The PDK used here is IHP SG13G2 with a modified .lib file: the timing, capacitance and power values were changed, while the .lef, .gds and wire RC files are unchanged. All results below are for the modified .lib, and differ from what the original PDK gives.

<file path="src/rtl/map_scan_pkg.sv">
// map_scan_pkg: shared state encoding and default parameters for the
// LED-matrix map scanner (map_scan_ctrl and scan_tick_gen).
package map_scan_pkg;

  localparam int DEF_COLS         = 5;
  localparam int DEF_ROWS         = 7;
  localparam int DEF_SEL_W        = 3;
  localparam int DEF_TICKS        = 4;
  localparam int DEF_BLINK_FRAMES = 2;

  // state    | meaning
  // ST_IDLE  | outputs blanked, waiting for en
  // ST_LATCH | one cycle: frame buffer captures map_in
  // ST_SCAN  | columns driven in turn, TICKS cycles each
  typedef enum logic [1:0] {
    ST_IDLE  = 2'd0,
    ST_LATCH = 2'd1,
    ST_SCAN  = 2'd2
  } state_e;

endpackage

</file>
<file path="src/rtl/scan_tick_gen.sv">
// scan_tick_gen: per-column dwell divider. tick_last_o pulses on every
// TICKS-th enabled cycle; dropping en_i restarts the count from zero.
module scan_tick_gen
  import map_scan_pkg::*;
#(
  parameter int TICKS = DEF_TICKS
) (
  input  logic clk,
  input  logic rst_n,
  input  logic en_i,
  output logic tick_last_o
);

  localparam int TW = (TICKS > 1) ? $clog2(TICKS) : 1;
  localparam logic [TW-1:0] LAST = TW'(TICKS - 1);

  logic [TW-1:0] cnt_q, cnt_d;

  // next count: hold at zero while disabled, wrap after the last tick
  always_comb begin
    cnt_d = cnt_q;
    if (!en_i || (cnt_q == LAST)) cnt_d = '0;
    else                          cnt_d = cnt_q + 1'b1;
  end

  // count register
  always_ff @(posedge clk or negedge rst_n) begin
    if (!rst_n) cnt_q <= '0;
    else        cnt_q <= cnt_d;
  end

  assign tick_last_o = en_i && (cnt_q == LAST);

endmodule

</file>
<file path="src/rtl/map_scan_ctrl.sv">
// map_scan_ctrl: latches a map pattern once per frame and scans it column
// by column onto an active-low column / active-high row matrix.
// Optional blink gating is compiled in with the macro MAP_SCAN_BLINK_EN.
module map_scan_ctrl
  import map_scan_pkg::*;
#(
  parameter int COLS         = DEF_COLS,
  parameter int ROWS         = DEF_ROWS,
  parameter int SEL_W        = DEF_SEL_W,
  parameter int TICKS        = DEF_TICKS,
  parameter int BLINK_FRAMES = DEF_BLINK_FRAMES
) (
  input  logic                 clk,
  input  logic                 rst_n,
  input  logic                 en,
  input  logic                 load,
  input  logic [SEL_W-1:0]     sel,
  input  logic [ROWS*COLS-1:0] map_in,
  input  logic                 blink,
  output logic [SEL_W-1:0]     sel_q,
  output logic [COLS-1:0]      col_n,
  output logic [ROWS-1:0]      row,
  output logic                 frame_done,
  output logic                 busy
);

  localparam int CW = (COLS > 1) ? $clog2(COLS) : 1;
  localparam logic [CW-1:0] LAST_COL = CW'(COLS - 1);

  state_e               state_q, state_d;
  logic                 armed_q;
  logic [CW-1:0]        col_q, col_d;
  logic [SEL_W-1:0]     sel_d;
  logic [SEL_W-1:0]     pend_q, pend_d;
  logic                 pend_vld_q, pend_vld_d;
  logic [ROWS*COLS-1:0] fb_q, fb_d;

  logic                 in_scan;
  logic                 tick_last;
  logic                 frame_end;
  logic                 vis;
  logic [COLS-1:0]      col_oh;
  logic [ROWS-1:0]      row_raw;

  assign in_scan   = (state_q == ST_SCAN);
  assign frame_end = in_scan && tick_last && (col_q == LAST_COL);

  scan_tick_gen #(.TICKS(TICKS)) u_tick (
    .clk         (clk),
    .rst_n       (rst_n),
    .en_i        (in_scan),
    .tick_last_o (tick_last)
  );

  // next-state logic; armed_q holds off the first LATCH for one edge after reset
  always_comb begin
    state_d = state_q;
    case (state_q)
      ST_IDLE:  if (en && armed_q) state_d = ST_LATCH;
      ST_LATCH: state_d = ST_SCAN;
      ST_SCAN:  if (frame_end) state_d = en ? ST_LATCH : ST_IDLE;
      default:  state_d = ST_IDLE;
    endcase
  end

  // column stepping, frame capture and map-select bookkeeping
  always_comb begin
    col_d      = col_q;
    fb_d       = fb_q;
    sel_d      = sel_q;
    pend_d     = pend_q;
    pend_vld_d = pend_vld_q;

    if (!in_scan)       col_d = '0;
    else if (tick_last) col_d = (col_q == LAST_COL) ? '0 : col_q + 1'b1;

    if (state_q == ST_LATCH) fb_d = map_in;

    if (state_q == ST_IDLE) begin
      if (load) begin
        sel_d      = sel;
        pend_vld_d = 1'b0;
      end
    end else if (frame_end) begin
      // a load coinciding with frame end beats any older pending request
      if (load)            sel_d = sel;
      else if (pend_vld_q) sel_d = pend_q;
      pend_vld_d = 1'b0;
    end else if (load) begin
      pend_d     = sel;
      pend_vld_d = 1'b1;
    end
  end

  // state and datapath registers
  always_ff @(posedge clk or negedge rst_n) begin
    if (!rst_n) begin
      state_q    <= ST_IDLE;
      armed_q    <= 1'b0;
      col_q      <= '0;
      fb_q       <= '0;
      sel_q      <= '0;
      pend_q     <= '0;
      pend_vld_q <= 1'b0;
    end else begin
      state_q    <= state_d;
      armed_q    <= 1'b1;
      col_q      <= col_d;
      fb_q       <= fb_d;
      sel_q      <= sel_d;
      pend_q     <= pend_d;
      pend_vld_q <= pend_vld_d;
    end
  end

`ifdef MAP_SCAN_BLINK_EN
  localparam int BW = (BLINK_FRAMES > 1) ? $clog2(BLINK_FRAMES) : 1;
  localparam logic [BW-1:0] BLINK_LAST = BW'(BLINK_FRAMES - 1);

  logic [BW-1:0] bcnt_q, bcnt_d;
  logic          vis_q, vis_d;

  // count completed frames while blinking; flip visibility every BLINK_FRAMES
  always_comb begin
    bcnt_d = bcnt_q;
    vis_d  = vis_q;
    if (!blink) begin
      bcnt_d = '0;
      vis_d  = 1'b1;
    end else if (frame_end) begin
      if (bcnt_q == BLINK_LAST) begin
        bcnt_d = '0;
        vis_d  = ~vis_q;
      end else begin
        bcnt_d = bcnt_q + 1'b1;
      end
    end
  end

  // blink registers
  always_ff @(posedge clk or negedge rst_n) begin
    if (!rst_n) begin
      bcnt_q <= '0;
      vis_q  <= 1'b1;
    end else begin
      bcnt_q <= bcnt_d;
      vis_q  <= vis_d;
    end
  end

  assign vis = vis_q;
`else
  logic unused_blink;
  assign unused_blink = blink;
  assign vis          = 1'b1;
`endif

  // column one-hot and row slice of the active column
  always_comb begin
    col_oh  = '0;
    row_raw = '0;
    for (int c = 0; c < COLS; c++) begin
      if (col_q == CW'(c)) begin
        col_oh[c] = 1'b1;
        row_raw   = fb_q[c*ROWS +: ROWS];
      end
    end
  end

  assign col_n      = in_scan ? ~col_oh : '1;
  assign row        = (in_scan && vis) ? row_raw : '0;
  assign frame_done = frame_end;
  assign busy       = (state_q != ST_IDLE);

endmodule

</file>
<file path="config.mk">
export PLATFORM = ihp-sg13g2
export DESIGN_NAME = map_scan_ctrl
export DESIGN_NICKNAME = d
export VERILOG_FILES = /design/src/rtl/map_scan_pkg.sv /design/src/rtl/scan_tick_gen.sv /design/src/rtl/map_scan_ctrl.sv
export SDC_FILE = /design/constraint.sdc
export NUM_CORES = 1
export LEC_CHECK = 0
export BUFFER_PORTS_ARGS = -buffer_cell sg13g2_buf_2
export CORE_ASPECT_RATIO = 0.7
export CORE_UTILIZATION = 50
export DETAILED_ROUTE_END_ITERATION = 8
export GPL_ROUTABILITY_DRIVEN = 0
export GPL_TIMING_DRIVEN = 0
export LIB_FILES = /design/modified/sg13g2_stdcell_typ_1p20V_25C.lib
export PLACE_DENSITY_LB_ADDON = 0.25
export SLEW_MARGIN = 20
export SYNTH_ARGS = -nofsm -noshare
export SYNTH_HDL_FRONTEND = slang
export SYNTH_SLANG_ARGS = --single-unit
</file>
<file path="constraint.sdc">
create_clock -name clk -period 4.5 [get_ports clk]
set_input_delay 0.9 -clock clk [delete_from_list [all_inputs] [get_ports clk]]
set_output_delay 0.9 -clock clk [all_outputs]
set_load 0.005 [all_outputs]
</file>
<file path="ihp-sg13g2_excerpts/config.mk">
# Excerpt of ihp-sg13g2/config.mk
# A value set with ?= is a default, which the design's own settings replace.
export DONT_USE_CELLS += \
sg13g2_lgcp_1 \
sg13g2_sighold \
sg13g2_slgcp_1 \
sg13g2_dfrbp_2
export IO_PLACER_V ?= Metal2
export IO_PLACER_H ?= Metal3
export CORE_MARGIN ?= 17.5
export PLACE_DENSITY ?= 0.65
export MIN_ROUTING_LAYER    ?= Metal2
export MAX_ROUTING_LAYER    ?= Metal5
</file>
<file path="ihp-sg13g2_excerpts/tech.lef">
# Excerpt of ihp-sg13g2/lef/sg13g2_tech.lef
LAYER Metal1
  TYPE ROUTING ;
  DIRECTION HORIZONTAL ;
  PITCH 0.42 ;
  WIDTH 0.16 ;
END Metal1
LAYER Metal2
  TYPE ROUTING ;
  DIRECTION VERTICAL ;
  PITCH 0.48 ;
  WIDTH 0.20 ;
END Metal2
LAYER Metal3
  TYPE ROUTING ;
  DIRECTION HORIZONTAL ;
  PITCH 0.42 ;
  WIDTH 0.20 ;
END Metal3
LAYER Metal4
  TYPE ROUTING ;
  DIRECTION VERTICAL ;
  PITCH 0.48 ;
  WIDTH 0.20 ;
END Metal4
LAYER Metal5
  TYPE ROUTING ;
  DIRECTION HORIZONTAL ;
  PITCH 0.42 ;
  WIDTH 0.20 ;
END Metal5
# Excerpt of ihp-sg13g2/lef/sg13g2_stdcell.lef
SITE CoreSite
  CLASS CORE ;
  SIZE 0.48 BY 3.78 ;
END CoreSite
</file>
<file path="ihp-sg13g2_excerpts/setRC.tcl">
# Excerpt of ihp-sg13g2/setRC.tcl
# kohm/um and pF/um, for estimates until the routed wires are extracted.
set_layer_rc -layer Metal2 -resistance 2.53519E-03 -capacitance 1.69121E-04
set_layer_rc -layer Metal3 -resistance 1.54329E-03 -capacitance 1.82832E-04
set_layer_rc -layer Metal4 -resistance 6.31424E-04 -capacitance 1.66454E-04
set_layer_rc -layer Metal5 -resistance 6.84051E-04 -capacitance 8.57431E-05
set_wire_rc -signal -resistance 2.07259E-03 -capacitance 1.73072E-04
set_wire_rc -clock -resistance 2.48603E-03 -capacitance 1.44812E-04
</file>
<file path="ihp-sg13g2_excerpts/modified/cells.lib">
/* modified .lib: these are not the original PDK's values */
/* Excerpt of the modified library that the flow read. Cells: for some kinds of gate, the type with
   the most instances after synthesis of the first run. Some cells of the worst setup path after
   layout of the first run are included. Delay tables are given for some arcs of that path, cut to
   the rows and columns near its slews and loads. Of an arc's conditions, only those that set its
   delay on the path are kept. Further tables are examples, with their first few index points only.
   Other cells, attributes and tables are omitted. */
/* /design/modified/sg13g2_stdcell_typ_1p20V_25C.lib (modified) */
library (sg13g2_stdcell_typ_1p20V_25C) {
  delay_model : table_lookup;
  capacitive_load_unit (1,pf);
  leakage_power_unit : "1pW";
  time_unit : "1ns";
  voltage_unit : "1V";
  nom_voltage : 1.2;
  power_lut_template (POWER_7x7ds1) {
    variable_1 : input_transition_time;
    variable_2 : total_output_net_capacitance;
  }
  lu_table_template (TIMING_DELAY_7x7ds1) {
    variable_1 : input_net_transition;
    variable_2 : total_output_net_capacitance;
  }
  power_lut_template (passive_POWER_7x1ds1) {
    variable_1 : input_transition_time;
  }
  cell (sg13g2_a21o_1) {
    area : 12.7008;
    pin (X) {
      direction : "output";
      function : "((A1*A2)+B1)";
      timing () {
        related_pin : "A2";
        timing_sense : positive_unate;
        timing_type : combinational;
        when : "!B1";
        cell_fall (TIMING_DELAY_7x7ds1) {
          index_1 ("0.0966, 0.174");
          index_2 ("0.001, 0.0234");
          values ( \
            "0.206932, 0.309199", \
            "0.241078, 0.345505" \
          );
        }
      }
    }
    pin (A1) {
      direction : "input";
      capacitance : 0.00342415;
      rise_capacitance : 0.00341457;
      fall_capacitance : 0.00343374;
    }
    pin (A2) {
      direction : "input";
      capacitance : 0.00353725;
      rise_capacitance : 0.00359275;
      fall_capacitance : 0.00348173;
    }
    pin (B1) {
      direction : "input";
      capacitance : 0.00331585;
      rise_capacitance : 0.00339691;
      fall_capacitance : 0.00323481;
    }
  }
  cell (sg13g2_a22oi_1) {
    area : 10.8486;
    cell_leakage_power : 76.3758;
    pin (Y) {
      direction : "output";
      function : "!((A1*A2)+(B1*B2))";
    }
    pin (A1) {
      direction : "input";
      capacitance : 0.00391055;
      rise_capacitance : 0.00388152;
      fall_capacitance : 0.00393958;
    }
    pin (A2) {
      direction : "input";
      capacitance : 0.00390057;
      rise_capacitance : 0.0039653;
      fall_capacitance : 0.00383586;
    }
    pin (B1) {
      direction : "input";
      capacitance : 0.00382772;
      rise_capacitance : 0.00400056;
      fall_capacitance : 0.00365488;
    }
    pin (B2) {
      direction : "input";
      capacitance : 0.00379939;
      rise_capacitance : 0.00387928;
      fall_capacitance : 0.00371952;
    }
  }
  cell (sg13g2_and2_1) {
    area : 9.072;
    cell_leakage_power : 88.0704;
    pin (X) {
      direction : "output";
      function : "(A*B)";
      timing () {
        related_pin : "B";
        timing_sense : positive_unate;
        timing_type : combinational;
        cell_rise (TIMING_DELAY_7x7ds1) {
          index_1 ("0.0966, 0.174, 0.3294");
          index_2 ("0.001, 0.0234");
          values ( \
            "0.13537, 0.227981", \
            "0.163404, 0.257608", \
            "0.203841, 0.301402" \
          );
        }
      }
    }
    pin (A) {
      direction : "input";
      capacitance : 0.00361044;
      rise_capacitance : 0.00361301;
      fall_capacitance : 0.00360785;
    }
    pin (B) {
      direction : "input";
      capacitance : 0.00360129;
      rise_capacitance : 0.00367709;
      fall_capacitance : 0.00352549;
    }
  }
  cell (sg13g2_buf_1) {
    area : 7.2576;
    pin (X) {
      direction : "output";
      function : "A";
      timing () {
        related_pin : "A";
        timing_sense : positive_unate;
        timing_type : combinational;
        cell_rise (TIMING_DELAY_7x7ds1) {
          index_1 ("0.0186, 0.0966, 0.174");
          index_2 ("0.039, 0.0648, 0.108, 0.18");
          values ( \
            "0.292359, 0.424707, 0.645783, 1.01424", \
            "0.35489, 0.48703, 0.708444, 1.07672", \
            "0.394391, 0.526753, 0.747872, 1.11671" \
          );
        }
      }
    }
    pin (A) {
      direction : "input";
      capacitance : 0.00242183;
      rise_capacitance : 0.00245322;
      fall_capacitance : 0.00239043;
    }
  }
  cell (sg13g2_buf_2) {
    area : 9.072;
    cell_leakage_power : 136.159;
    pin (X) {
      direction : "output";
      function : "A";
      timing () {
        related_pin : "A";
        timing_sense : positive_unate;
        timing_type : combinational;
        cell_rise (TIMING_DELAY_7x7ds1) {
          index_1 ("0.0186, 0.0966, 0.174, 0.3294, 0.6408");
          index_2 ("0.001, 0.0468");
          values ( \
            "0.103166, 0.232212", \
            "0.172055, 0.30309", \
            "0.216629, 0.350389", \
            "0.281137, 0.422679", \
            "0.369724, 0.529458" \
          );
        }
      }
    }
    pin (A) {
      direction : "input";
      capacitance : 0.00280261;
      rise_capacitance : 0.00284941;
      fall_capacitance : 0.00275581;
    }
  }
  cell (sg13g2_dfrbpq_1) {
    area : 48.9888;
    cell_leakage_power : 331.835;
    pin (Q) {
      direction : "output";
      function : "IQ";
      timing () {
        related_pin : "CLK";
        timing_sense : non_unate;
        timing_type : rising_edge;
        cell_rise (TIMING_DELAY_7x7ds1) {
          index_1 ("0.0966, 0.174, 0.3294");
          index_2 ("0.001, 0.0234");
          values ( \
            "0.271436, 0.363583", \
            "0.307373, 0.39935", \
            "0.361204, 0.453151" \
          );
        }
      }
    }
    pin (CLK) {
      direction : "input";
      capacitance : 0.00390525;
      rise_capacitance : 0.00418678;
      fall_capacitance : 0.00357679;
      internal_power () {
        rise_power (passive_POWER_7x1ds1) {
          index_1 ("0.0186, 0.0966");
          values ( \
            "0.0174539, 0.0168436" \
          );
        }
      }
    }
    pin (D) {
      direction : "input";
      capacitance : 0.00200166;
      rise_capacitance : 0.00198744;
      fall_capacitance : 0.00201591;
    }
    pin (RESET_B) {
      direction : "input";
      capacitance : 0.00717219;
      rise_capacitance : 0.00718619;
      fall_capacitance : 0.00716052;
    }
    ff (IQ,IQN) {
      clear : "RESET_B'";
      clocked_on : "CLK";
      next_state : "D";
    }
  }
  cell (sg13g2_inv_1) {
    area : 5.4432;
    cell_leakage_power : 32.1316;
    pin (Y) {
      direction : "output";
      function : "!(A)";
      timing () {
        related_pin : "A";
        timing_sense : negative_unate;
        timing_type : combinational;
        cell_rise (TIMING_DELAY_7x7ds1) {
          index_1 ("0.0186, 0.0966, 0.174");
          index_2 ("0.001, 0.0234");
          values ( \
            "0.0273511, 0.112913", \
            "0.0529784, 0.169414", \
            "0.0657809, 0.21417" \
          );
        }
      }
    }
    pin (A) {
      direction : "input";
      capacitance : 0.00392841;
      rise_capacitance : 0.0039993;
      fall_capacitance : 0.00385752;
    }
  }
  cell (sg13g2_mux2_1) {
    area : 18.144;
    cell_leakage_power : 105.926;
    pin (X) {
      direction : "output";
      function : "(!S*A0)+(S*A1)";
      timing () {
        related_pin : "A0";
        timing_sense : positive_unate;
        timing_type : combinational;
        cell_rise (TIMING_DELAY_7x7ds1) {
          index_1 ("0.0186, 0.0966");
          index_2 ("0.001, 0.0234");
          values ( \
            "0.129086, 0.244473", \
            "0.187112, 0.303043" \
          );
        }
      }
      internal_power () {
        related_pin : "S";
        rise_power (POWER_7x7ds1) {
          index_1 ("0.0186, 0.0966");
          index_2 ("0.001, 0.0234");
          values ( \
            "0.0155213, 0.0161721", \
            "0.0153651, 0.0159829" \
          );
        }
      }
    }
    pin (A0) {
      direction : "input";
      capacitance : 0.00308641;
      rise_capacitance : 0.00313354;
      fall_capacitance : 0.00303927;
    }
    pin (A1) {
      direction : "input";
      capacitance : 0.00320192;
      rise_capacitance : 0.00324886;
      fall_capacitance : 0.00315498;
    }
    pin (S) {
      direction : "input";
      capacitance : 0.00560584;
      rise_capacitance : 0.00565721;
      fall_capacitance : 0.00555447;
    }
  }
  cell (sg13g2_nand3b_1) {
    area : 12.7008;
    cell_leakage_power : 56.5001;
    pin (Y) {
      direction : "output";
      function : "!(!A_N*B*C)";
      timing () {
        related_pin : "C";
        timing_sense : negative_unate;
        timing_type : combinational;
        cell_fall (TIMING_DELAY_7x7ds1) {
          index_1 ("0.0966, 0.174, 0.3294, 0.6408");
          index_2 ("0.001, 0.0234, 0.039");
          values ( \
            "0.128685, 0.342696, 0.484206", \
            "0.153914, 0.382072, 0.525424", \
            "0.189131, 0.449791, 0.601282", \
            "0.235632, 0.562404, 0.732244" \
          );
        }
      }
      internal_power () {
        related_pin : "C";
        rise_power (POWER_7x7ds1) {
          index_1 ("0.0186, 0.0966, 0.174");
          index_2 ("0.001, 0.0234");
          values ( \
            "0.00279099, 0.00281041", \
            "0.00255768, 0.0026919", \
            "0.00263273, 0.00262457" \
          );
        }
      }
    }
    pin (A_N) {
      direction : "input";
      capacitance : 0.00308936;
      rise_capacitance : 0.003131;
      fall_capacitance : 0.0030477;
    }
    pin (B) {
      direction : "input";
      capacitance : 0.0041326;
      rise_capacitance : 0.00427952;
      fall_capacitance : 0.00398566;
    }
    pin (C) {
      direction : "input";
      capacitance : 0.00415588;
      rise_capacitance : 0.0043245;
      fall_capacitance : 0.00398726;
    }
  }
  cell (sg13g2_nor2_1) {
    area : 7.2576;
    cell_leakage_power : 38.1448;
    pin (Y) {
      direction : "output";
      function : "!(A+B)";
      timing () {
        related_pin : "A";
        timing_sense : negative_unate;
        timing_type : combinational;
        cell_rise (TIMING_DELAY_7x7ds1) {
          index_1 ("0.0186, 0.0966");
          index_2 ("0.001, 0.0234");
          values ( \
            "0.0629219, 0.259375", \
            "0.0984159, 0.30606" \
          );
        }
      }
    }
    pin (A) {
      direction : "input";
      capacitance : 0.00407451;
      rise_capacitance : 0.00403632;
      fall_capacitance : 0.0041127;
    }
    pin (B) {
      direction : "input";
      capacitance : 0.00391154;
      rise_capacitance : 0.00401031;
      fall_capacitance : 0.00381276;
    }
  }
  cell (sg13g2_o21ai_1) {
    area : 9.072;
    cell_leakage_power : 49.3896;
    pin (Y) {
      direction : "output";
      function : "!((A1+A2)*B1)";
      timing () {
        related_pin : "B1";
        timing_sense : negative_unate;
        timing_type : combinational;
        when : "(!A1 * A2)";
        cell_rise (TIMING_DELAY_7x7ds1) {
          index_1 ("0.0186, 0.0966");
          index_2 ("0.001, 0.0234");
          values ( \
            "0.0309293, 0.122558", \
            "0.0589906, 0.173762" \
          );
        }
      }
    }
    pin (A1) {
      direction : "input";
      capacitance : 0.00414701;
      rise_capacitance : 0.00426094;
      fall_capacitance : 0.00403307;
    }
    pin (A2) {
      direction : "input";
      capacitance : 0.00410894;
      rise_capacitance : 0.00433887;
      fall_capacitance : 0.003879;
    }
    pin (B1) {
      direction : "input";
      capacitance : 0.00394784;
      rise_capacitance : 0.00405853;
      fall_capacitance : 0.00383716;
    }
  }
  cell (sg13g2_tiehi) {
    area : 7.2576;
    cell_leakage_power : 42.9689;
    pin (L_HI) {
      direction : "output";
      function : "1";
    }
  }
  cell (sg13g2_xnor2_1) {
    area : 14.5152;
    cell_leakage_power : 111.017;
    pin (Y) {
      direction : "output";
      function : "!(A^B)";
      timing () {
        related_pin : "A";
        timing_sense : non_unate;
        timing_type : combinational;
        cell_rise (TIMING_DELAY_7x7ds1) {
          index_1 ("0.0186, 0.0966, 0.174");
          index_2 ("0.001, 0.0234, 0.039");
          values ( \
            "0.0815942, 0.279622, 0.414521", \
            "0.122907, 0.327875, 0.463319", \
            "0.148571, 0.369551, 0.506165" \
          );
        }
      }
    }
    pin (A) {
      direction : "input";
      capacitance : 0.00764563;
      rise_capacitance : 0.00769077;
      fall_capacitance : 0.0076005;
    }
    pin (B) {
      direction : "input";
      capacitance : 0.0069201;
      rise_capacitance : 0.00694907;
      fall_capacitance : 0.00689113;
    }
  }
}
</file>
The following results are with the modified .lib, not the original.
* Cells and area after synthesis of the first run, for the excerpt's cell types
Instances and area:
- mux2_1 | count 54, area 979.8 um^2
- dfrbpq_1 | count 50, area 2449.4 um^2
- nor2_1 | count 11, area 79.8 um^2
- nand3b_1 | count 10, area 127.0 um^2
- o21ai_1 | count 10, area 90.7 um^2
- and2_1 | count 7, area 63.5 um^2
- buf_2 | count 7, area 63.5 um^2
- a22oi_1 | count 6, area 65.1 um^2
- a21o_1 | count 5, area 63.5 um^2
- inv_1 | count 5, area 27.2 um^2
- buf_1 | count 4, area 29.0 um^2
- xnor2_1 | count 1, area 14.5 um^2
- tiehi | count 1, area 7.3 um^2
- types not in the excerpt (12) | count 32, area 326.6 um^2
- total | count 203, area 4387.0 um^2

* Slew, load and delay along the final worst setup path of the first run
With extracted wires. A load is pins plus wire; the timer also models wire resistance, so a delay can differ from the table's value at that load.
Start of the path: path type reg-to-output, launch clock arrival 0.5020 ns
Arc by arc:
- dfrbpq_1 | pins CLK -> Q, edges rise -> rise, input wire delay 0.0000 ns, slew at the input 0.1124 ns, output load 0.0164 pF, arc delay 0.3420 ns, output arrival 0.8440 ns
- buf_2 | pins A -> X, edges rise -> rise, input wire delay 0.0002 ns, slew at the input 0.1047 ns, output load 0.0159 pF, arc delay 0.2194 ns, output arrival 1.0636 ns
- buf_1 | pins A -> X, edges rise -> rise, input wire delay 0.0001 ns, slew at the input 0.0833 ns, output load 0.0654 pF, arc delay 0.4782 ns, output arrival 1.5419 ns
- buf_2 | pins A -> X, edges rise -> rise, input wire delay 0.0003 ns, slew at the input 0.4964 ns, output load 0.0175 pF, arc delay 0.3829 ns, output arrival 1.9252 ns
- buf_1 | pins A -> X, edges rise -> rise, input wire delay 0.0002 ns, slew at the input 0.1122 ns, output load 0.0401 pF, arc delay 0.3682 ns, output arrival 2.2936 ns
- nand3b_1 | pins C -> Y, edges rise -> fall, input wire delay 0.0003 ns, slew at the input 0.3101 ns, output load 0.0039 pF, arc delay 0.2176 ns, output arrival 2.5115 ns
- a21o_1 | pins A2 -> X, edges fall -> fall, input wire delay 0.0000 ns, slew at the input 0.1278 ns, output load 0.0053 pF, arc delay 0.2406 ns, output arrival 2.7521 ns
- o21ai_1 | pins B1 -> Y, edges fall -> rise, input wire delay 0.0001 ns, slew at the input 0.0653 ns, output load 0.0079 pF, arc delay 0.0803 ns, output arrival 2.8325 ns
- and2_1 | pins B -> X, edges rise -> rise, input wire delay 0.0001 ns, slew at the input 0.1622 ns, output load 0.0052 pF, arc delay 0.1767 ns, output arrival 3.0093 ns
- buf_2 | pins A -> X, edges rise -> rise, input wire delay 0.0000 ns, slew at the input 0.0608 ns, output load 0.0089 pF, arc delay 0.1627 ns, output arrival 3.1721 ns
At the end point: arrival time 3.1722 ns, data required time 3.6000 ns, setup slack 0.4278 ns

The following results are with the modified .lib, not the original.
==> flow_metrics.tcl, run 1 <==
set metrics [dict create \
    clkLatencyLatePin_ns 0.50 \
    syn_avg_cell_area_um2 21.6 \
    core_um2 8420 \
    yosysWarnings 1 \
    fin_crit_ns 4.07 \
    htreeDepth 3 \
    drt_iter0_drc 87 \
    ys_ff_latch 50 \
    final_area_um2 5280 \
    wl_per_cell_um 28.1 \
    holdCritStartpoint "sel_q[2]$_DFFE_PN0P_" \
    cts_sinks 50 \
    fp.dieH_um 113 \
    r2r_slack_ns 1.66 \
    nFillCells 434 \
    area_growth_pct 20.4 \
    ios 60 \
    hold_class "reg2reg" \
    grt_usage 0.0722 \
    postSynthCellCount 203 \
    drv_fanout 0 \
    cp_max_fo 8 \
    end_kind "primary output" \
    num_antenna_cells 0 \
    crit_type "reg2out" \
    die-area_um2 16700 \
    clkSlewWorstSetupHoldPaths_ns 0.11 \
    ant_nets 0 \
    syn_area_um2 4390 \
    powerDensity_nw_per_um2 409 \
    outcome "complete, no violations" \
    ir_worst_vdd_uv 3170 \
    timing.rr.end "fb_q[34]$_DFFE_PN0P_" \
    cts_tree "done" \
    leakage_nw 159 \
    seq_area_um2 2450 \
    min_path_cells 1 \
    worst_hold_path.endpoint "sel_q[2]$_DFFE_PN0P_" \
    setup_viol 0 \
    syn-num-nets 246 \
    rsz0062_at_grt "false" \
    dr.pass1.iters 4 \
    synth_cell_types 25 \
    cts-resized-gates 0 \
    start_kind "flop" \
    cp.required_ns 3.60 \
    drt_drc_violations_left 0 \
    synth.largest_area_cell "dfrbpq_1" \
    r2r_cells 7 \
    layout_worst_path_cycle_share 0.905 \
    maxCapViolCount 0 \
    well_tap_count 0 \
    fp.dieW_um 147 \
    grt_max_degree 9 \
    dp_hpwl_mm 6.64 \
    vias 1768 \
    drt-vias-per-instance 5.95 \
    worst-slew-pin-transition_ns 0.561 \
    fin_nets 336 \
    grt_pass1_vias 2005 \
    antenna_found_initial 0 \
    row_count 20 \
    tns_ns 0 \
    grt-ovfl-total 0 \
    start_util 0.521 \
    fmax_ghz 0.246 \
    synthTopCellsByArea "dfrbpq_1 56%, mux2_1 22%, nand3b_1 2.9%" \
    multi_input_area_um2 1800 \
    finalHoldViolCount 0 \
    relSlewSlack 0.776 \
    arrival_ns 3.17 \
    ys_seq_area_frac 0.558 \
    cts_root_buf "buf_4" \
    slew_viol_final 0 \
    drt_wl_total_mm 8.35 \
    skew_ns 0.0115 \
    postCtsSetupRepairBufs 0 \
    r2r-start "state_q[0]$_DFFE_PN0P_" \
    cts_buffers 9 \
    drive_gt1_frac 0.276 \
    place_area_um2 5070 \
    port_buffers 58 \
    grt_pass1_wl_mm 13.1 \
    synth_top_area_share 0.558 \
    cts_hold_buffers 0 \
    clock_path_buffers 2 \
]
cell usage in the layout, fill, tap and decap left out:
| cell type | instances |
|---|---|
| nor2_1 | 11 |
| mux4_1 | 1 |
| buf_1 | 25 |
| and2_1 | 7 |
| a221oi_1 | 1 |
| and3_1 | 1 |
| tiehi | 1 |
| nand2_1 | 7 |
| nand4_1 | 2 |
| nand3_1 | 6 |
| dfrbpq_1 | 50 |
| mux2_1 | 54 |
| nor3_1 | 1 |
| a21oi_1 | 6 |
| buf_2 | 65 |
| nor2b_1 | 2 |
| nand2b_1 | 3 |
| nor2_2 | 1 |
| o21ai_1 | 10 |
| inv_1 | 5 |
| buf_4 | 16 |
| xnor2_1 | 1 |
| a21o_1 | 5 |
| a22oi_1 | 6 |
| nand3b_1 | 10 |
per-stage QoR:
stage,utilization,setup WS [ns],cells,total power (W),hold WS [ns]
2_1_floorplan,-,2.07,203,0.00182,0.441
3_3_place_gp,0.584,1.68,261,0.00194,0.481
3_5_place_dp,0.602,1.02,282,0.00195,0.486
4_1_cts,0.628,0.419,297,0.00217,0.518
5_1_grt,0.628,0.181,297,0.00224,0.543
6_report,0.628,0.428,297,0.00216,0.518
flip-flops by register name (all words and copies together) (netlist names):
name and count:
pend_q 3, col_q 3, sel_q 3, state_q 2
armed_q 1, u_tick.cnt_q 2, fb_q 35, pend_vld_q 1
kinds of logic after synthesis:
family	synth area share
multiplexers	0.232
AND/OR/NAND/NOR	0.108
flip-flops	0.558
AO/OA/AOI/OAI	0.0657
buffers and inverters	0.0306
XOR/XNOR	0.00331
other	0.00165
power breakdown:
group | internal, W | switching (W) | total [W]
Clock | 0.000122 | 0.000119 | 0.000241
Combinational | 0.000326 | 0.000155 | 0.000482
Sequential | 0.00136 | 0.0000770 | 0.00144
final cells by class:
| class | count | area share |
|---|---|---|
| inverters | 5 | 0.00515 |
| plain buffers | 12 | 0.0203 |
| flip-flops and latches | 50 | 0.464 |
| tie cells | 1 | 0.00137 |
| clock buffers | 15 | 0.0412 |
| multi-input cells | 135 | 0.340 |
| repair buffers | 79 | 0.128 |
critical path, cell delays in order (launching register included):
cell and delay, ns:
dfrbpq_1 0.34, buf_2 0.22, buf_1 0.48, buf_2 0.38, buf_1 0.37, nand3b_1 0.22
a21o_1 0.24, o21ai_1 0.08, and2_1 0.18, buf_2 0.16
how the worst max path moves through the flow:
| stage | from | endpoint | slack, ns | cells after the start |
|---|---|---|---|---|
| floorplan | col_q[1]$_DFFE_PN0P_ | row[6] | 2.07 | 6 |
| global placement | rst_n | fb_q[27]$_DFFE_PN0P_ | 1.68 | 1 |
| detailed placement | col_q[1]$_DFFE_PN0P_ | row[3] | 1.02 | 9 |
| CTS | col_q[1]$_DFFE_PN0P_ | row[6] | 0.42 | 9 |
| global route | col_q[1]$_DFFE_PN0P_ | row[6] | 0.18 | 9 |
| finish | col_q[1]$_DFFE_PN0P_ | row[3] | 0.43 | 9 |
synth_stat cells:
library cell / n
mux2_1: 54
dfrbpq_1: 50
nor2_1: 11
nand3b_1: 10
o21ai_1: 10
and2_1: 7
buf_2: 7
nand2_1: 7
a21oi_1: 6
a22oi_1: 6
nand3_1: 6
a21o_1: 5
inv_1: 5
buf_1: 4
nand2b_1: 3
nand4_1: 2
nor2b_1: 2
a221oi_1: 1
and3_1: 1
buf_4: 1
mux4_1: 1
nor2_2: 1
nor3_1: 1
tiehi: 1
xnor2_1: 1
per-layer routing:
metal / global-route usage / part of all wire / wire [um]
Metal5: 0 / 0 / 0
Metal3: 0.124 / 0.47 / 3890
Metal2: 0.171 / 0.52 / 4370
Metal4: 0 / 0.010 / 85
(Power assumes the default switching activity.)
==> inputs of run 2 (changes only) <==
--- a/config.mk
+++ b/config.mk
@@ -16,4 +16,5 @@
 export SLEW_MARGIN = 20
 export SYNTH_ARGS = -nofsm -noshare
 export SYNTH_HDL_FRONTEND = slang
+export SYNTH_HIERARCHICAL = 1
 export SYNTH_SLANG_ARGS = --single-unit
The following results are with the modified .lib, not the original.
==> run 2 against run 1 <==
  * Clock skew hardly changed
  * Sequential cell count unchanged
  * Synthesized cell count is 6.4% lower
  * Critical path depth down 1
  * Highest routed layer unchanged
==> flow_metrics.tcl, run 2 <==
set metrics [dict create \
    outcome "complete, no violations" \
    ir_worst_vdd_uv 2900 \
    cts_hold_buffers 0 \
    syn-num-nets 233 \
    yosysWarnings 4 \
    largest_reg_flops 35 \
    fin_cells 281 \
    tns_ns 0 \
    grt-ovfl-total 0 \
    r2r_slack_ns 1.54 \
    drv_fanout 0 \
    htreeDepth 3 \
    route.metal3.wl_mm 3.83 \
    synth_cell_types 29 \
    worst-slew-pin-transition_ns 0.626 \
    fp.dieH_um 113 \
    area_growth_pct 19.9 \
    ys_ff_latch 50 \
    fin_crit_ns 3.94 \
    grt_max_degree 9 \
    final_area_um2 5260 \
    drt_iter0_drc 78 \
    relSlewSlack 0.750 \
    setup_viol 0 \
    final_common_cell "buf_2" \
    powerDensity_nw_per_um2 407 \
    fp.dieW_um 147 \
    arrival_ns 3.04 \
    synth.largest_area_cell "dfrbpq_1" \
    metal4_length_um 135 \
    well_tap_count 0 \
    rsz0062_at_grt "false" \
    port_buffers 58 \
    ant_nets 0 \
    drt_wl_total_mm 7.94 \
    crit_start "col_q[2]$_DFFE_PN0P_" \
    grt_pass1_wl_mm 12.8 \
    slew_viol_final 0 \
    seq_area_um2 2450 \
    die-area_um2 16700 \
    critPathSlowestCell "nor2b_2" \
    synth_compound_area_frac 0.0632 \
    multi_input_area_um2 1690 \
    timing.rr.end "fb_q[10]$_DFFE_PN0P_" \
    clock_path_buffers 2 \
    dp_cells 266 \
    ys_seq_area_frac 0.558 \
    cts_buffers 9 \
    start_kind "flop" \
    synth-simple-area-share 0.0827 \
    drive_gt1_frac 0.310 \
    syn_avg_cell_area_um2 23.1 \
    r2r_cells 6 \
    synth.area.mux_share 0.232 \
    critical-path-top-delay-family "buffers and inverters" \
    grt_usage 0.0711 \
    cp.depth 8 \
    finalHoldViolCount 0 \
    wl_per_cell_um 28.2 \
    p_total_w 0.00214 \
    crit_type "reg2out" \
    synth_comb_area_leader "multiplexers" \
    synth_top_area_share 0.558 \
    drt_drc_violations_left 0 \
    antenna_found_initial 0 \
    worst-path-buf-inv 5 \
    clkSlewWorstSetupHoldPaths_ns 0.11 \
    cp_cell_sequence "buf_8 > buf_1 > nor2b_2 > buf_8 > buf_1 > a221oi_1 > nor3_1 > buf_2" \
    hold_class "reg2reg" \
    top_register "fb_q" \
    cts_sinks 50 \
    place_area_um2 5050 \
    core_um2 8420 \
    max_stage_delay_ns 0.36 \
    fin_nets 320 \
    dp_hpwl_mm 6.37 \
    row_count 20 \
    postCtsSetupRepairBufs 0 \
    synthTopCellsByArea "dfrbpq_1 56%, mux2_1 23%, buf_8 3.2%" \
    leakage_nw 164 \
    clkLatencyLatePin_ns 0.49 \
    syn_area_um2 4390 \
    end_kind "primary output" \
    yosysMostFrequentCell "mux2_1" \
    yosys_most_used_dff "dfrbpq_1" \
    layout_worst_path_cycle_share 0.875 \
    nFillCells 425 \
    cts-resized-gates 0 \
    num_antenna_cells 0 \
    ios 60 \
    routedLengthmetal2_mm 3.97 \
    highest_layer "Metal4" \
    synth_common_cells "56 x mux2_1, 50 x dfrbpq_1, 9 x nand2_1, 7 x a21oi_1, 7 x a22oi_1" \
    cp.required_ns 3.60 \
    dr.pass1.iters 4 \
    cts_tree "done" \
    cts_root_buf "buf_4" \
    layout_common_cells "60 x buf_2, 56 x mux2_1, 50 x dfrbpq_1" \
    postSynthCellCount 190 \
    hold_ws_ns 0.461 \
    fmax_ghz 0.254 \
    maxCapViolCount 0 \
    start_util 0.521 \
    cp_max_fo 8 \
    r2r-start "state_q[0]$_DFFE_PN0P_" \
    yosys.area_share.xor_xnor 0.00661 \
    grt_pass1_vias 1936 \
    endpoint "row[1]" \
    skew_ns 0.0114 \
    drt-vias-per-instance 5.94 \
    vias 1670 \
]
-- run 2: cell types whose count changed after synthesis, sizes merged, moves of 4 or more --
| cell | previous run | this run |
|---|---|---|
| o21ai | 10 | 6 |
| nor2b | 2 | 8 |
| nor2 | 12 | 6 |
| and2 | 7 | 1 |
| nand3b | 10 | 0 |
-- run 2: kinds of logic (layout without fill, tap and decap cells) --
family	Yosys count	in the layout
flops	50	50
xor+xnor	2	2
compound gates	26	26
buf+inv	15	106
simple gates	40	40
other cells	1	1
mux	56	56
-- run 2: worst register-to-register path, stage delays in order, from the launching register on --
cell	delay (ns)
dfrbpq_1	0.41
nor2b_1	0.24
buf_4	0.24
buf_1	0.55
buf_8	0.40
buf_1	0.51
mux2_1	0.45
-- run 2: where the power goes --
part	internal (W)	switching [W]	total [W]
Clock	0.000122	0.000118	0.000241
Combinational	0.000323	0.000141	0.000464
Sequential	0.00136	0.0000776	0.00144
Total	0.00181	0.000337	0.00214
-- run 2: metal layers --
layer / track usage / vias up
Metal4: 0 / 0
Metal5: 0 / -
Metal1: - / 896
Metal2: 0.162 / 749
Metal3: 0.126 / 25
-- run 2: layout make-up --
| class | instances | area share |
|---|---|---|
| Buffer | 10 | 0.0417 |
| Inverter | 5 | 0.00517 |
| Clock buffer | 15 | 0.0414 |
| Sequential cell | 50 | 0.465 |
| Timing Repair Buffer | 76 | 0.125 |
| Tie cell | 1 | 0.00138 |
| Multi-Input combinational cell | 124 | 0.320 |
-- run 2: how the worst min path moves through the flow --
| stage | from | endpoint | slack, ns | cells past startpoint |
|---|---|---|---|---|
| 2_1_floorplan | u_tick/cnt_q[0]$_DFF_PN0_ | u_tick/cnt_q[0]$_DFF_PN0_ | 0.40 | 1 |
| 3_3_place_gp | u_tick/cnt_q[0]$_DFF_PN0_ | u_tick/cnt_q[0]$_DFF_PN0_ | 0.42 | 1 |
| 3_5_place_dp | u_tick/cnt_q[0]$_DFF_PN0_ | u_tick/cnt_q[0]$_DFF_PN0_ | 0.43 | 1 |
| 4_1_cts | u_tick/cnt_q[0]$_DFF_PN0_ | u_tick/cnt_q[0]$_DFF_PN0_ | 0.46 | 1 |
| 5_1_grt | u_tick/cnt_q[0]$_DFF_PN0_ | u_tick/cnt_q[0]$_DFF_PN0_ | 0.50 | 1 |
| 6_report | u_tick/cnt_q[0]$_DFF_PN0_ | u_tick/cnt_q[0]$_DFF_PN0_ | 0.46 | 1 |
-- run 2: per-stage QoR --
stage,util,worst slack [ns]
2_1_floorplan,-,2.08
3_3_place_gp,0.584,1.66
3_5_place_dp,0.599,1.14
4_1_cts,0.625,0.553
5_1_grt,0.625,0.245
6_report,0.625,0.561
==> inputs of run 3 (changes only) <==
--- a/config.mk
+++ b/config.mk
@@ -5,6 +5,7 @@
 export SDC_FILE = /design/constraint.sdc
 export NUM_CORES = 1
 export LEC_CHECK = 0
+export ABC_AREA = 1
 export BUFFER_PORTS_ARGS = -buffer_cell sg13g2_buf_2
 export CORE_ASPECT_RATIO = 0.7
 export CORE_UTILIZATION = 50
The following results are with the modified .lib, not the original.
==> run 3 against run 2 <==
  * Maximum frequency grew 2.9%
  * Highest routed layer unchanged
  * Routed wire length grew 2.6%
  * Non-clock buffer count shrank 5
  * Register-to-register slack gained 0.55 ns
  * Synthesized cell count grew 23%
  * Combinational power shrank 1%
  * Final cell count grew 15%
  * Clock skew grew 0.0044 ns
  * Worst setup slack gained 0.11 ns
  * Largest power group unchanged
  * Sequential share of layout area grew 1.3 points
==> flow_metrics.tcl, run 3 <==
set metrics [dict create \
    outcome "complete, no violations" \
    slew_viol_final 0 \
    largest_reg_flops 35 \
    row_count 20 \
    yosys_most_used_dff "dfrbpq_1" \
    cp_max_fo 7 \
    yosysMostFrequentCell "dfrbpq_1" \
    layout_common_cells "58 x buf_2, 50 x dfrbpq_1, 36 x nand2_1" \
    antenna_found_initial 0 \
    fp.dieH_um 112 \
    synthTopCellsByArea "dfrbpq_1 58%, mux2_1 12%, nand2_1 6.1%" \
    skew_ns 0.0158 \
    clock_path_buffers 2 \
    fin_cells 323 \
    synth_cell_types 21 \
    fin_crit_ns 3.83 \
    clkSlewWorstSetupHoldPaths_ns 0.12 \
    max_stage_delay_ns 0.82 \
    finalHoldViolCount 0 \
    leakage_nw 159 \
    drt_drc_violations_left 0 \
    layout_worst_path_cycle_share 0.851 \
    relSlewSlack 0.591 \
    area_growth_pct 20.4 \
    ir_worst_vdd_uv 3600 \
    cts_buffers 9 \
    critPathSlowestCell "nor3_1" \
    die-area_um2 16300 \
    syn-num-nets 276 \
    ys_seq_area_frac 0.575 \
    cts_tree "done" \
    grt_usage 0.0713 \
    rsz0062_at_grt "false" \
    ant_nets 0 \
    grt_pass1_wl_mm 12.8 \
    synth_top_area_share 0.575 \
    grt_pass1_vias 2059 \
    tns_ns 0 \
    arrival_ns 2.93 \
    fmax_ghz 0.261 \
    cp_cell_sequence "buf_8 > inv_1 > nor3_1 > nand2_1 > o21ai_1 > nor2b_1 > a21oi_1 > buf_2" \
    dr.pass1.iters 4 \
    fp.dieW_um 145 \
    nFillCells 453 \
    grt-ovfl-total 0 \
    cts_root_buf "buf_4" \
    ys_ff_latch 50 \
    final_common_cell "buf_2" \
    worst-slew-pin-transition_ns 1.03 \
    well_tap_count 0 \
    vias 1861 \
    num_antenna_cells 0 \
    hold_class "reg2reg" \
    drt_wl_total_mm 8.14 \
    syn_avg_cell_area_um2 18.3 \
    maxCapViolCount 0 \
    dp_hpwl_mm 6.50 \
    port_buffers 58 \
    fin_nets 362 \
    setup_viol 0 \
    start_kind "flop" \
    synth_common_cells "50 x dfrbpq_1, 36 x nand2_1, 28 x mux2_1, 22 x inv_1, 22 x o21ai_1" \
    synth.largest_area_cell "dfrbpq_1" \
    cts_sinks 50 \
    start_util 0.512 \
    postCtsSetupRepairBufs 0 \
    ios 60 \
    dp_cells 308 \
    top_register "fb_q" \
    cp.required_ns 3.60 \
    drive_gt1_frac 0.254 \
    syn_area_um2 4260 \
    wl_per_cell_um 25.2 \
    yosysWarnings 4 \
    crit_type "reg2out" \
    powerDensity_nw_per_um2 417 \
    drv_fanout 0 \
    core_um2 8310 \
    end_kind "primary output" \
    cts_hold_buffers 0 \
    grt_max_degree 9 \
    drt_iter0_drc 97 \
    drt-vias-per-instance 5.76 \
    cts-resized-gates 0 \
    postSynthCellCount 233 \
    clkLatencyLatePin_ns 0.51 \
    htreeDepth 3 \
]
==> run 3: changes by cell type after synthesis, sizes merged, moves of 3 or more <==
cell / previous run / this run
buf: 10 / 6
inv: 5 / 24
nand2: 9 / 37
o21ai: 6 / 22
a221oi: 3 / 0
mux2: 56 / 28
nor2: 6 / 15
nand3: 3 / 8
nand2b: 4 / 0
a21oi: 8 / 17
==> run 3: layer usage <==
metal   routed length [um]  up-vias  share of wire  global-route usage
Metal5                   0        -              0                   0
Metal4                 128        0          0.016                   0
Metal3                3950       29           0.48               0.120
Metal2                4070      831           0.50               0.172
Metal1                   -     1001              -                   -
==> run 3: final timing paths <==
kind,from,to,slack (ns),cells after the start
max in group asynchronous,rst_n,fb_q[18]$_DFFE_PN0P_,2.04,4
max,col_q[0]$_DFFE_PN0P_,row[5],0.67,8
min in group asynchronous,rst_n,u_tick/cnt_q[0]$_DFF_PN0_,1.03,2
min,u_tick/cnt_q[0]$_DFF_PN0_,u_tick/cnt_q[0]$_DFF_PN0_,0.47,1
min reg2reg,u_tick/cnt_q[0]$_DFF_PN0_,u_tick/cnt_q[0]$_DFF_PN0_,0.47,1
max reg2reg,state_q[1]$_DFFE_PN0P_,sel_q[0]$_DFFE_PN0P_,2.09,8
==> run 3: per-stage QoR <==
stage | total power, W | setup WS [ns] | cell area, um^2 | util | hold WS, ns
6_report | 0.00214 | 0.672 | 5120 | 0.617 | 0.468
3_5_place_dp | 0.00192 | 1.31 | 4910 | 0.590 | 0.437
4_1_cts | 0.00214 | 0.703 | 5120 | 0.617 | 0.477
5_1_grt | 0.00221 | 0.380 | 5120 | 0.617 | 0.491
2_1_floorplan | 0.00179 | 2.08 | 4260 | - | 0.415
3_3_place_gp | 0.00191 | 1.40 | 4780 | 0.576 | 0.436
==> run 3: cell type report <==
type	instances	area (um^2)	area share
Sequential cell	50	2450	0.478
Multi-Input combinational cell	152	1590	0.309
Timing Repair Buffer	75	650	0.127
Clock buffer	15	218	0.0425
Inverter	24	138	0.0269
Buffer	6	76.2	0.0149
Tie cell	1	7.26	0.00142
==> run 3: kinds of logic (layout without fill, tap and decap cells) <==
| family | Yosys count | in the layout | synth area share |
|---|---|---|---|
| and+or+nand+nor | 77 | 77 | 0.149 |
| DFF | 50 | 50 | 0.575 |
| AOI/OAI and AO/OA | 47 | 47 | 0.104 |
| buffers and inverters | 30 | 120 | 0.0503 |
| muxes | 28 | 28 | 0.119 |
| other | 1 | 1 | 0.00171 |
==> run 3: worst max-delay path: cells and delay by family (launching register included) <==
kind	cells	cell delay, ns
simple gates	3	1.27
compound gates	2	0.29
flops	1	0.32
buf+inv	3	0.52
==> run 3: where the power goes <==
part	internal, W	switching [W]	total [W]
Clock	0.000122	0.000119	0.000242
Sequential	0.00136	0.0000736	0.00144
Combinational	0.000261	0.000198	0.000458
